**src/rtl/gpu_pixel_writer.sv**
```systemverilog
// gpu_pixel_writer
//   Buffers accepted pixels as {framebuffer word address, colour} in a small
//   FIFO and issues them to the framebuffer one write at a time, holding each
//   request until the framebuffer acknowledges it.
//
// Optional feature macro: GPU_PIXEL_CLIP_EN
//   defined   -> pixels with X >= `WIDTH or Y >= `HEIGHT are accepted but
//                dropped, and counted in clip_cnt (saturating at 255)
//   undefined -> every pixel is written (address wraps), clip_cnt tied to 0
//
// Ports
//   clk        rising-edge clock
//   n_rst      asynchronous active-low reset
//   pix_valid  upstream pixel present
//   X, Y       pixel column / row
//   r_i/g_i/b_i pixel colour
//   pix_ready  FIFO not full; pixel taken when pix_valid && pix_ready
//   mem_wr     framebuffer write request
//   mem_addr   framebuffer word address (Y*`WIDTH + X, truncated)
//   mem_data   {r, g, b}, r in the MSBs
//   mem_ack    framebuffer accepted the current write
//   busy       FIFO non-empty or a write outstanding
//   clip_cnt   number of discarded pixels

`ifndef WIDTH
`define WIDTH 640
`endif
`ifndef HEIGHT
`define HEIGHT 480
`endif
`ifndef WIDTH_BITS
`define WIDTH_BITS 10
`endif
`ifndef HEIGHT_BITS
`define HEIGHT_BITS 9
`endif
`ifndef CHANNEL_BITS
`define CHANNEL_BITS 8
`endif

module gpu_pixel_writer #(
  parameter int FIFO_DEPTH = 4,
  parameter int ADDR_W     = 19
) (
  input  logic                       clk,
  input  logic                       n_rst,
  input  logic                       pix_valid,
  input  logic [`WIDTH_BITS-1:0]     X,
  input  logic [`HEIGHT_BITS-1:0]    Y,
  input  logic [`CHANNEL_BITS-1:0]   r_i,
  input  logic [`CHANNEL_BITS-1:0]   g_i,
  input  logic [`CHANNEL_BITS-1:0]   b_i,
  output logic                       pix_ready,
  output logic                       mem_wr,
  output logic [ADDR_W-1:0]          mem_addr,
  output logic [3*`CHANNEL_BITS-1:0] mem_data,
  input  logic                       mem_ack,
  output logic                       busy,
  output logic [7:0]                 clip_cnt
);

  localparam int DW = 3 * `CHANNEL_BITS;
  localparam int EW = ADDR_W + DW;
  localparam int PW = $clog2(FIFO_DEPTH);

  typedef enum logic {IDLE, WRITE} state_t;

  state_t            state_q, state_d;
  logic [EW-1:0]     fifo_q [FIFO_DEPTH];
  logic [PW-1:0]     wptr_q, rptr_q;
  logic [PW:0]       count_q, count_d;
  logic              mem_wr_q, mem_wr_d;
  logic [ADDR_W-1:0] addr_q, addr_d;
  logic [DW-1:0]     data_q, data_d;

  logic              full, empty, clip, accept, push, pop;
  logic [ADDR_W-1:0] pix_addr;
  logic [EW-1:0]     head;

  assign full      = (count_q == (PW+1)'(FIFO_DEPTH));
  assign empty     = (count_q == '0);
  assign pix_ready = !full;
  assign accept    = pix_valid && !full;

  // Arithmetic done directly at ADDR_W bits, so truncation is modular.
  assign pix_addr = ADDR_W'(Y) * ADDR_W'(`WIDTH) + ADDR_W'(X);

`ifdef GPU_PIXEL_CLIP_EN
  assign clip = (32'(X) >= 32'(`WIDTH)) || (32'(Y) >= 32'(`HEIGHT));
`else
  assign clip = 1'b0;
`endif

  assign push = accept && !clip;
  assign head = fifo_q[rptr_q];

  // FIFO storage needs no reset: only entries covered by count_q are read.
  always_ff @(posedge clk) begin
    if (push) fifo_q[wptr_q] <= {pix_addr, r_i, g_i, b_i};
  end

  always_comb begin
    count_d = count_q;
    case ({push, pop})
      2'b10:   count_d = count_q + 1'b1;
      2'b01:   count_d = count_q - 1'b1;
      default: count_d = count_q;
    endcase
  end

  // Pointers wrap naturally because FIFO_DEPTH is a power of two.
  always_ff @(posedge clk or negedge n_rst) begin
    if (!n_rst) begin
      wptr_q  <= '0;
      rptr_q  <= '0;
      count_q <= '0;
    end else begin
      if (push) wptr_q <= wptr_q + 1'b1;
      if (pop)  rptr_q <= rptr_q + 1'b1;
      count_q <= count_d;
    end
  end

  // Write FSM: the head entry is loaded into the output registers on the
  // same edge it is popped, so an ack with data waiting chains back-to-back.
  always_comb begin
    state_d  = state_q;
    mem_wr_d = mem_wr_q;
    addr_d   = addr_q;
    data_d   = data_q;
    pop      = 1'b0;
    case (state_q)
      IDLE: begin
        if (!empty) begin
          pop      = 1'b1;
          state_d  = WRITE;
          mem_wr_d = 1'b1;
          addr_d   = head[EW-1:DW];
          data_d   = head[DW-1:0];
        end
      end
      WRITE: begin
        if (mem_ack) begin
          if (!empty) begin
            pop    = 1'b1;
            addr_d = head[EW-1:DW];
            data_d = head[DW-1:0];
          end else begin
            state_d  = IDLE;
            mem_wr_d = 1'b0;
          end
        end
      end
      default: begin
        state_d  = IDLE;
        mem_wr_d = 1'b0;
      end
    endcase
  end

  always_ff @(posedge clk or negedge n_rst) begin
    if (!n_rst) begin
      state_q  <= IDLE;
      mem_wr_q <= 1'b0;
      addr_q   <= '0;
      data_q   <= '0;
    end else begin
      state_q  <= state_d;
      mem_wr_q <= mem_wr_d;
      addr_q   <= addr_d;
      data_q   <= data_d;
    end
  end

  assign mem_wr   = mem_wr_q;
  assign mem_addr = addr_q;
  assign mem_data = data_q;
  assign busy     = !empty || (state_q == WRITE);

`ifdef GPU_PIXEL_CLIP_EN
  logic [7:0] clip_q, clip_d;

  always_comb begin
    clip_d = clip_q;
    if (accept && clip && (clip_q != 8'hFF)) clip_d = clip_q + 8'd1;
  end

  always_ff @(posedge clk or negedge n_rst) begin
    if (!n_rst) clip_q <= '0;
    else        clip_q <= clip_d;
  end

  assign clip_cnt = clip_q;
`else
  assign clip_cnt = '0;
`endif

endmodule
```
**config.mk**
```make
export PLATFORM = asap7
export DESIGN_NAME = gpu_pixel_writer
export DESIGN_NICKNAME = d
export VERILOG_FILES = /design/src/rtl/gpu_pixel_writer.sv
export SDC_FILE = /design/constraint.sdc
export NUM_CORES = 1
export LEC_CHECK = 0
export BUFFER_PORTS_ARGS = -buffer_cell BUFx2_ASAP7_75t_R
export CORE_MARGIN = 1
export CORE_UTILIZATION = 25
export CORNER = BC
export CTS_BUF_LIST = BUFx4_ASAP7_75t_R BUFx8_ASAP7_75t_R
export DETAILED_ROUTE_END_ITERATION = 8
export PLACE_DENSITY = 0.4
export SYNTH_ARGS = -nofsm -noshare
export SYNTH_HDL_FRONTEND = slang
export SYNTH_SLANG_ARGS = --single-unit
```
**constraint.sdc**
```tcl
# times in ps, capacitances in fF
create_clock -name clk -period 380 [get_ports clk]
set_input_delay 19 -clock clk [delete_from_list [all_inputs] [get_ports clk]]
set_output_delay 19 -clock clk [all_outputs]
set_load 1 [all_outputs]
```
# ---- Word-level counts from Yosys, hierarchy flattened
# Memory sizes are Yosys's and may differ from the RTL's.
# Index checks and enable logic that the tools add are counted.
dict set report classes {
  add_sub_neg 5
  multipliers 1
  n_eq_ne 6
  n_mux 18
  bitwise 1
  reduce_logical 7
}
# cell count
set op_table {}
lappend op_table {{$mux 24} 2}
lappend op_table {{$pmux 24 s2} 1}
lappend op_table {{$mux 19} 2}
lappend op_table {{$pmux 19 s2} 1}
lappend op_table {{$add 19x10->19} 1}
lappend op_table {{$mul 9x3->12 const B} 1}
lappend op_table {{$mux 1} 8}
lappend op_table {{$pmux 1 s2} 3}
lappend op_table {{$pmux 3 s2} 1}
lappend op_table {{$add 2x1->2 const B} 2}
lappend op_table {{$ne 2x2->1 const B} 2}
lappend op_table {{$add 3x1->3 const B} 1}
lappend op_table {{$eq 3x3->1 const B} 1}
lappend op_table {{$logic_not 3->1} 1}
lappend op_table {{$reduce_and 3->1} 1}
lappend op_table {{$sub 3x1->3 const B} 1}
lappend op_table {{$eq 2x1->1 const B} 1}
lappend op_table {{$eq 2x2->1 const B} 1}
lappend op_table {{$logic_not 1->1} 2}
lappend op_table {{$ne 2x1->1 const B} 1}
lappend op_table {{$reduce_bool 2->1} 1}
lappend op_table {{$logic_and 1x1->1} 1}
lappend op_table {{$logic_or 1x1->1} 1}
lappend op_table {{$not 1->1} 1}
dict set report word_totals {
  register_bits 52
  mem_bits_rw 172
  input_bits 47
  out_inout_bits 54
  wordCells 46
  mem_count 1
}
# memory depth width rd rd_ports_with_merged_regs write_ports line
set mem_list {}
lappend mem_list {fifo_q 4 43 1 0 1 69} ;# logic [EW-1:0] fifo_q [FIFO_DEPTH];

# ---- Longest topological paths before layout
# Gate-level depths: netlist (run 1).
dict set report logic_depth {
  ltp_word 6
  ltp_mapped 12
  mapped_depth_nobuf 11
}

# ---- Worst setup path after synthesis (run 1)
# OpenSTA, ideal clock, no wires.
dict set report synth_path {
  kind {input to register}
  from {in Y[4]}
  to {mem fifo_q[0][40] (netlist name)}
  t_arrival_ps 324.1
  required_time_ps 364.8
  setup_slack_ps 40.7
  path_stages 12
  cell_sequence {BUFx3 BUFx2 XOR2x2 FAx1 XNOR2x1 XNOR2x2 XNOR2x2 OR4x1 OR3x1 OR3x2 XOR2x2 AO21x1}
}
dict set report synth_between {
  elab_chain_cells 2
}
# element line
set synth_lines {}
lappend synth_lines {{from (decl)} 49} ;# input logic [`HEIGHT_BITS-1:0] Y,
lappend synth_lines {{$mul 9x3->12} 86} ;# assign pix_addr = ADDR_W'(Y) * ADDR_W'(`WIDTH) + ADDR_W'(X);
lappend synth_lines {{$add 19x10->19} 86}
lappend synth_lines {{to (decl)} 69}
# Every way passes these cells.

# ---- Worst setup path in the final report (run 1)
dict set report layout_path {
  from {reg count_q[0]}
  to {mem fifo_q[1][0] (netlist name)}
}
dict set report layout_between {
  elab_chain_cells 5
}
# element line
set layout_lines {}
lappend layout_lines {{from (decl)} 71} ;# logic [PW:0] count_q, count_d;
lappend layout_lines {{from (signal assigned)} 120} ;# count_q <= count_d;
lappend layout_lines {{$eq 3x3->1} 80} ;# assign full = (count_q == (PW+1)'(FIFO_DEPTH));
lappend layout_lines {{$logic_not 1->1} 83} ;# assign accept = pix_valid && !full;
lappend layout_lines {{$logic_and 1x1->1} 83}
lappend layout_lines {{$mux 1} 99} ;# if (push) fifo_q[wptr_q] <= {pix_addr, r_i, g_i, b_i};
lappend layout_lines {{$mux 1 (not written as such)} 99}
# Every way passes these cells.

==> results of run 1 <==
state kept, by name, indices dropped and copies added (netlist names):
| signal | cells |
|---|---|
| mem_wr | 1 |
| count_q | 3 |
| rptr_q | 2 |
| wptr_q | 2 |
| fifo_q | 172 |
| state_q | 1 |
| mem_data | 24 |
| mem_addr | 19 |
worst max path at each step:
| stage | start | end | slack (ps) | depth (start not counted) |
|---|---|---|---|---|
| 5_1_grt | count_q[0]$_DFFE_PN0P_ | fifo_q[1][0]$_DFFE_PP_ | 79 | 8 |
| 4_1_cts | count_q[0]$_DFFE_PN0P_ | fifo_q[0][9]$_DFFE_PP_ | 90 | 8 |
| 3_3_place_gp | Y[3] | fifo_q[0][40]$_DFFE_PP_ | 32 | 12 |
| 6_report | count_q[0]$_DFFE_PN0P_ | fifo_q[1][0]$_DFFE_PP_ | 87 | 8 |
| 3_5_place_dp | Y[3] | fifo_q[0][40]$_DFFE_PP_ | 33 | 12 |
| 2_1_floorplan | Y[4] | fifo_q[0][40]$_DFFE_PP_ | 41 | 12 |
cell usage after synthesis (all sizes together):
cell type and count:
AOI211 1, XOR2 8, AO211 1, OR3 31, TIEHI 1, OA31 3, MAJ 1, DFFHQN 172
DFFASRHQN 52, AO21 160, OA211 20, NAND2 96, AOI21 50, OA21 38, AO22 2, AO32 1
AND3 16, AOI22 7, TIELO 1, NOR2 130, OAI21 13, FA 3, INV 81, AOI221 4
OR2 3, BUF 96, AO221 28, AND2 89, AND4 25, OR4 5, XNOR2 23, NOR3 2
routing by layer:
layer	GRT usage, %	part of all wire, %	vias to the layer above
M4	1.199	5.3	100
M3	12.42	47	335
M1	-	-	4281
M5	1.284	2.6	0
M7	0	0	-
M2	14.72	45	6115
M6	0	0	0
critical path: stages (launching register included):
cell	delay, ps
DFFASRHQNx1	52
INVx1	19
OR3x1	22
AND2x2	25
AND3x2	70
BUFx3	40
NOR2x1	11
AO21x1	16
BUFx2	13
per-stage QoR:
stage,setup WS [ps],total power (W)
5_1_grt,78.51,0.005376
4_1_cts,89.90,0.005213
3_5_place_dp,32.69,0.004257
2_1_floorplan,40.74,0.003902
3_3_place_gp,32.43,0.004252
6_report,87.26,0.005160
power breakdown:
part / internal [W] / total (W) / switching [W]
Sequential: 0.00170 / 0.00201 / 0.000308
Combinational: 0.00119 / 0.00229 / 0.00110
Clock: 0.000519 / 0.000856 / 0.000337
Total: 0.00341 / 0.00516 / 0.00175
cell families (layout without fill, tap and decap cells):
family                   after synthesis  in the layout
XOR/XNOR                              31             31
flip-flops                           224            224
adder cells (fa/ha/maj)                4              4
AND/OR/NAND/NOR                      397            397
other                                  2             60
buffers and inverters                177            382
AO/OA/AOI/OAI                        328            328
final cells by class:
type / count / area (µm²)
clock buffer: 51 / 7.829
clock inverter: 2 / 0.1458
fill: 2909 / 436.7
inverter: 81 / 3.572
multi-input combinational: 760 / 76.12
sequential: 224 / 69.87
tap: 184 / 5.365
tie: 60 / 2.624
timing repair buffer: 248 / 18.81
what timing repair did:
action                                  4_1_cts  5_1_grt
hold endpoints to repair                    170        0
endpoints found under the setup margin        0        0
hold buffers                                134        0
==> results.toml, run 1 <==
[setup_path]
timing.reg2reg.setup_slack_ps = 87
cp-start-kind = "flop"
crit_fanout = 37
rr_endpoint = "fifo_q[1][0]$_DFFE_PP_"
criticalPathCategory = "flop to flop"
cp.required_ps = 437
end_kind = "flop"
arrival_ps = 350
worstReg2RegStart = "count_q[0]$_DFFE_PN0P_"
reg2regPathDepth = 8

[cells_and_area]
stdcell_area_um2 = 184.3
diodes = 0
synthToLayoutAreaGrowth_pct = 17.45
final_common_cell = "BUFx2"
layout_common_cells = "BUFx2, DFFHQNx1, AO21x1"
final_cells = 1610
final_layout_size_suffix_gt1_share_pct = 34.85
fin_nets = 1454
final_core_util_pct = 29.68

[route]
routed-wl-m3_mm = 1.785
first_pass_iters = 4
ant_nets = 0
drt-m2-wl_mm = 1.677
vias_per_cell = 6.727
vias = 10830
wl_mm = 3.758
initialDrtViolationCount = 183
wl_m4_um = 198
drc = 0
avgRoutedWirePerCell_um = 2.334

[pwr]
peakVddDrop_uv = 6403
powerDensity_nw_per_um2 = 27990
power_leakage_nw = 104.4

[synth]
synth_top_area_share_pct = 31.96
syn_avg_cell_area_um2 = 0.1350
synth_compound_area_share_pct = 22.25
seq_area_frac_synth_pct = 44.51
synthSimpleGateAreaFrac_pct = 22.55
ys_ff_latch = 224
syn_area_um2 = 157.0
netlist_top_cells_area = "DFFHQNx1, DFFASRHQNx1, AO21x1"
synth_xor_area_share_pct = 3.186
synth_comb_area_leader = "simple AND/OR/NAND/NOR gates"
syn_inst = 1163
synth_warnings = 1
yosysUniqueCellTypes = 39
synthAdderAreaFrac_pct = 0.4738
yosys.area.top_type = "DFFHQNx1"

[global_routing]
grt_pass1_vias = 10120
grt_max_degree = 89
grtUsageTotal_pct = 6.107
grt_pass1_wl_mm = 5.689
grt_overflow_total = 0

[timing]
slew_headroom_pct = 50.53
clock_skew_ps = 4.201
rsz0062_at_grt = "false"
worst_pin_slew_ps = 158.3
hold_viol_final = 0
setup_viol = 0
slew_violations = 0
max_freq_mhz = 3416
whs_ps = 5.278
finalCritPeriodShare_pct = 77.04
fin_setup_tns_ps = 0
min_period_ps = 292.7

[die]
die_h_um = 27.06
io_pins = 101
initial_core_util_pct = 25.27
dieArea_um2 = 732.0
core_um2 = 621.1
placementRows = 92
die_x_um = 27.06

[place]
hpwl_mm = 2.246
gp_congestion = 0.5191
dpl-instance-area_um2 = 166.6
dp.cells = 1423
port_buffers = 92

[job]
max_cap_violations = 0

[clock_tree]
cts_tree = "done"
clkSinkCount = 224
cts-root-buf = "BUFx8"
numCtsBuffers = 29
cts_max_path_buffers = 3
post-cts-setup-buffers = 0
clock_latency_ps = 64
htree_levels = 1
cts_resized = 0
clkSlewWorstSetupHoldPaths_ps = 11

[hold_path]
hold_path.class = "input pin to async pin"

[outcome]
outcome = "finished clean"
(Power assumes the default switching activity.)
==> inputs of run 2 (changes only) <==
- PLACE_DENSITY: 0.4 -> 0.42
- clock period: 380 -> 250 ps (I/O delays scaled with it)
==> run 2 against run 1 <==
Net effect: core utilization rose by 1.1 points; critical path type is now input pin to flop; wire length rose by 0.16%; critical endpoint is now fifo_q[2][41]$_DFFE_PP_; clock-buffer cell count fell by 4; largest cell class unchanged; clock skew rose by 0.50 ps.
==> results.toml, run 2 (same netlist as run 1, synthesis figures left out) <==
[setup_path]
crit_fanout = 5
cpMaxStageDelayCell = "OR3x2"
crit_path_frequent_cell = "XNOR2x2"
cp-start-kind = "input pin"
reg2regPathDepth = 8
arrival_ps = 284
crit_chain = "BUFx2, XNOR2x2, NOR2x1, FAx1, XNOR2x1, XNOR2x2, XNOR2x2, OR4x1, OR3x1, OR3x2, BUFx6f, OA211x2, AOI221x1"
max_stage_delay_ps = 29
end_kind = "flop"
cp.required_ps = 298
criticalPathCategory = "input pin to flop"

[timing]
setup_viol = 0
slew_violations = 0
slew_headroom_pct = 69.17
min_period_ps = 236.1
fin_setup_tns_ps = 0
worst_pin_slew_ps = 98.67
clock_skew_ps = 4.706
hold_viol_final = 0
max_freq_mhz = 4236
finalCritPeriodShare_pct = 94.42
rsz0062_at_grt = "false"
layout_setup_ws_ps = 13.94

[global_routing]
m3_usage_pct = 12.43
grt_overflow_total = 0
grt_pass1_wl_mm = 5.781
grtUsageTotal_pct = 6.151
top_usage_layer = "M2"
grt_max_degree = 89
grtUsagem4_pct = 1.378
grt.m2_usage_pct = 14.88
grt_pass1_vias = 10560

[clock_tree]
clock_latency_ps = 64
numCtsBuffers = 28
htree_levels = 1
post-cts-setup-buffers = 0
cts_tree = "done"
clkSlewWorstSetupHoldPaths_ps = 12
cts_max_path_buffers = 3
cts-root-buf = "BUFx8"
clkSinkCount = 224

[cells_and_area]
fin_nets = 1531
synthToLayoutAreaGrowth_pct = 21.76
largest_register = "fifo_q"
final_layout_size_suffix_gt1_share_pct = 38.15
largest_register_ffs = 172
final_common_cell = "BUFx2"
diodes = 0
stdcell_area_um2 = 191.1
layout_common_cells = "BUFx2, DFFHQNx1, AO21x1"

[place]
hpwl_mm = 2.340
dpl-instance-area_um2 = 171.8
gp_congestion = 0.5200
pre_cts_slack_ps = -49.52
port_buffers = 92

[hold_path]
hold_path.class = "input pin to flop"
holdPathStages = 5

[die]
placementRows = 92
initial_core_util_pct = 25.27
die_x_um = 27.06
io_pins = 101
die_h_um = 27.06
dieArea_um2 = 732.0
core_um2 = 621.1

[pwr]
peakVddDrop_uv = 9234
power_leakage_nw = 110.3
powerDensity_nw_per_um2 = 41190

[route]
wl_mm = 3.764
vias_per_cell = 6.477
initialDrtViolationCount = 210
first_pass_iters = 4
drc = 0
ant_nets = 0
vias = 10920
avgRoutedWirePerCell_um = 2.233

[job]
max_cap_violations = 0

[outcome]
outcome = "finished clean"
-- run 2: changes by cell type in the layout (fill, tap and decap cells not counted), moves of 2 or more --
cell	before	now
BUFx8	36	32
INVx2	2	4
BUFx3	15	53
BUFx6f	7	17
BUFx2	226	255
-- run 2: final timing paths --
kind,start,to,slack (ps)
worst max-delay path,Y[3],fifo_q[2][41]$_DFFE_PP_,14
worst min-delay path,X[1],fifo_q[1][25]$_DFFE_PP_,3
worst max register to register,count_q[1]$_DFFE_PN0P_,fifo_q[0][11]$_DFFE_PP_,16
worst min register to register,fifo_q[1][42]$_DFFE_PP_,fifo_q[1][42]$_DFFE_PP_,35
max in group asynchronous,n_rst,mem_data[0]$_DFFE_PN0P_,205
min in group asynchronous,n_rst,mem_addr[8]$_DFFE_PN0P_,5
-- run 2: cell type report --
type / instances / area (µm²)
clock buffer: 47 / 7.130
sequential: 224 / 69.87
clock inverter: 4 / 0.2624
timing repair buffer: 326 / 26.14
multi-input combinational: 760 / 76.12
tie: 60 / 2.624
fill: 2902 / 430.0
tap: 184 / 5.365
inverter: 81 / 3.587
-- run 2: per-layer routing --
layer / up-vias / wire length, µm / share of wire, %
M6: 0 / 0 / 0
M1: 4434 / - / -
M5: 0 / 91 / 2.4
M4: 82 / 212 / 5.6
M7: - / 0 / 0
M2: 6078 / 1661 / 44
M3: 326 / 1799 / 48
-- run 2: critical path: cells and delay by family --
family,cells,cell delay (ps)
XOR/XNOR,4,94
AND/OR/NAND/NOR,4,90
adder cells (fa/ha/maj),1,25
buffers and inverters,2,28
AO/OA/AOI/OAI,2,32
-- run 2: metrics by stage --
stage / hold slack (ps) / total power (W) / util (%) / instances
3_3_place_gp: 24.70 / 0.006546 / 27.67 / 1472
4_1_cts: 0.06949 / 0.007940 / 30.76 / 1685
3_5_place_dp: 24.87 / 0.006550 / 27.67 / 1472
2_1_floorplan: -4.404 / 0.005935 / - / 1221
6_report: 3.496 / 0.007872 / 30.77 / 1686
5_1_grt: 0.2221 / 0.008190 / 30.77 / 1686
-- run 2: power breakdown --
| group | internal, W | switching (W) |
|---|---|---|
| Sequential | 0.00259 | 0.000473 |
| Combinational | 0.00188 | 0.00170 |
| Clock | 0.000721 | 0.000507 |
| Total | 0.00519 | 0.00268 |
-- run 2: repair_timing --
action | CTS | global route
setup endpoints to repair | 0 | 0
hold endpoints to repair | 168 | 1
hold buffers | 162 | 1
gates resized for setup | 0 | 0
==> inputs of run 3 (changes only) <==
- PLACE_DENSITY: 0.42 -> 0.4
- clock period: 250 -> 285 ps (I/O delays scaled with it)
==> run 3 against run 2 <==
Net effect: die area unchanged; register-to-register slack improved by 9 ps; non-clock buffer count down 37.
==> results.toml, run 3 (same netlist as run 1, synthesis figures left out) <==
[outcome]
outcome = "finished clean"

[die]
core_um2 = 621.1
die_x_um = 27.06
dieArea_um2 = 732.0
placementRows = 92
initial_core_util_pct = 25.27
io_pins = 101
die_h_um = 27.06

[setup_path]
cpLargestDelayFamily = "simple AND/OR/NAND/NOR gates"
worstReg2RegStart = "count_q[0]$_DFFE_PN0P_"
criticalPathCategory = "flop to flop"
cpMaxStageDelayCell = "DFFASRHQNx1"
path_buf_inv = 3
cp.required_ps = 344
critPathCapture = "fifo_q[3][0]$_DFFE_PP_"
timing.reg2reg.setup_slack_ps = 25
startpoint = "count_q[0]$_DFFE_PN0P_"
max_stage_delay_ps = 52
crit_chain = "INVx1, OR3x1, AND2x2, AND3x2, BUFx6f, NOR2x1, AO21x1, BUFx2"
end_kind = "flop"
rr_endpoint = "fifo_q[3][0]$_DFFE_PP_"
crit_fanout = 29
cp-start-kind = "flop"
arrival_ps = 319
crit_cells = 8
reg2regPathDepth = 8

[timing]
worst_pin_slew_ps = 116.4
min_period_ps = 259.6
fin_setup_tns_ps = 0
clock_skew_ps = 3.586
slew_headroom_pct = 63.63
finalCritPeriodShare_pct = 91.09
whs_ps = 4.250
slew_violations = 0
hold_viol_final = 0
rsz0062_at_grt = "false"
setup_viol = 0
max_freq_mhz = 3852

[clock_tree]
cts_max_path_buffers = 3
hold_buffers = 146
cts_tree = "done"
numCtsBuffers = 28
clkSinkCount = 224
post-cts-setup-buffers = 0
cts-root-buf = "BUFx8"
clock_latency_ps = 63
cts_resized = 0
htree_levels = 1
clkSlewWorstSetupHoldPaths_ps = 12

[job]
max_cap_violations = 0

[pwr]
p_sw_w = 0.002348
intPower_w = 0.004543
powerDensity_nw_per_um2 = 36620
power_leakage_nw = 108.1
power_switching_share_pct = 34.07
clkPwrFrac_pct = 15.7
p_comb_share_pct = 45.3
p_seq_share_pct = 39.0
peakVddDrop_uv = 12440

[cells_and_area]
fin_nets = 1494
final_layout_size_suffix_gt1_share_pct = 36.59
synthToLayoutAreaGrowth_pct = 19.90
layout_common_cells = "BUFx2, DFFHQNx1, AO21x1"
final_common_cell = "BUFx2"
largest_register = "fifo_q"
diodes = 0
largest_register_ffs = 172

[global_routing]
grt_max_degree = 89
grt_pass1_vias = 10430
grtUsageTotal_pct = 6.264
grt_pass1_wl_mm = 5.841
grt_overflow_total = 0

[place]
gp_congestion = 0.5248
port_buffers = 92
hpwl_mm = 2.325

[hold_path]
hold_start = "r_i[3]"
hold_path.class = "input pin to flop"

[route]
wl_mm = 3.840
ant_nets = 0
routed-wl-m3_mm = 1.820
wl_m4_um = 221
first_pass_iters = 4
drt-m2-wl_mm = 1.708
initialDrtViolationCount = 192
avgRoutedWirePerCell_um = 2.329
drc = 0
vias = 10980
vias_per_cell = 6.659
==> run 3: cell types whose count changed in the layout (fill, tap and decap cells not counted), sizes merged <==
cell  change
BUF      -36
INV       -1
==> run 3: metal layers <==
| layer | up-vias | track usage, % | part of all wire (%) |
|---|---|---|---|
| M6 | 0 | 0 | 0 |
| M7 | - | 0 | 0 |
| M5 | 0 | 1.245 | 2.3 |
| M3 | 377 | 12.66 | 47 |
| M4 | 89 | 1.257 | 5.8 |
| M2 | 6154 | 15.25 | 44 |
| M1 | 4361 | - | - |
==> run 3: power by group through the flow <==
stage               Combinational, W  Clock, W  Sequential, W
finish                       0.00312   0.00108        0.00269
global route                 0.00331   0.00114        0.00272
CTS                          0.00316   0.00110        0.00269
floorplan                    0.00252         0        0.00269
global placement             0.00300         0        0.00272
detailed placement           0.00302         0        0.00272
==> run 3: layout make-up <==
type / instances / area (µm²)
fillers: 2904 / 432.9
multi-input cells: 760 / 76.12
flip-flops and latches: 224 / 69.87
repair buffers: 289 / 23.21
clock buffers: 48 / 7.232
well taps: 184 / 5.365
inverters: 81 / 3.572
tie cells: 60 / 2.624
clock inverters: 3 / 0.1895
==> run 3: worst min-delay path, stage by stage <==
cell	delay, ps
BUFx2	10
BUFx2	12
BUFx2	12
BUFx2	15
AO21x1	15
==> run 3: metrics by stage <==
step / cell area (µm²) / std cells / total power (W) / util, % / setup slack, ps
detailed placement: 170.1 / 1452 / 0.005738 / 27.39 / -20.35
floorplan: 160.1 / 1221 / 0.005207 / - / -25.04
global route: 188.2 / 1649 / 0.007173 / 30.30 / 12.12
CTS: 188.2 / 1649 / 0.006957 / 30.30 / 26.00
global placement: 170.1 / 1452 / 0.005728 / 27.39 / -19.74
finish: 188.2 / 1649 / 0.006891 / 30.30 / 25.39
==> run 3: worst min path at each step <==
stage                              endpoint  slack (ps)  cells after the start
floorplan            count_q[0]$_DFFE_PN0P_          -3                      0
global placement          state_q$_DFF_PN0_          27                      2
detailed placement        state_q$_DFF_PN0_          27                      2
CTS                  fifo_q[3][8]$_DFFE_PP_        0.05                      5
global route         fifo_q[3][8]$_DFFE_PP_           1                      5
finish              fifo_q[0][19]$_DFFE_PP_           4                      5
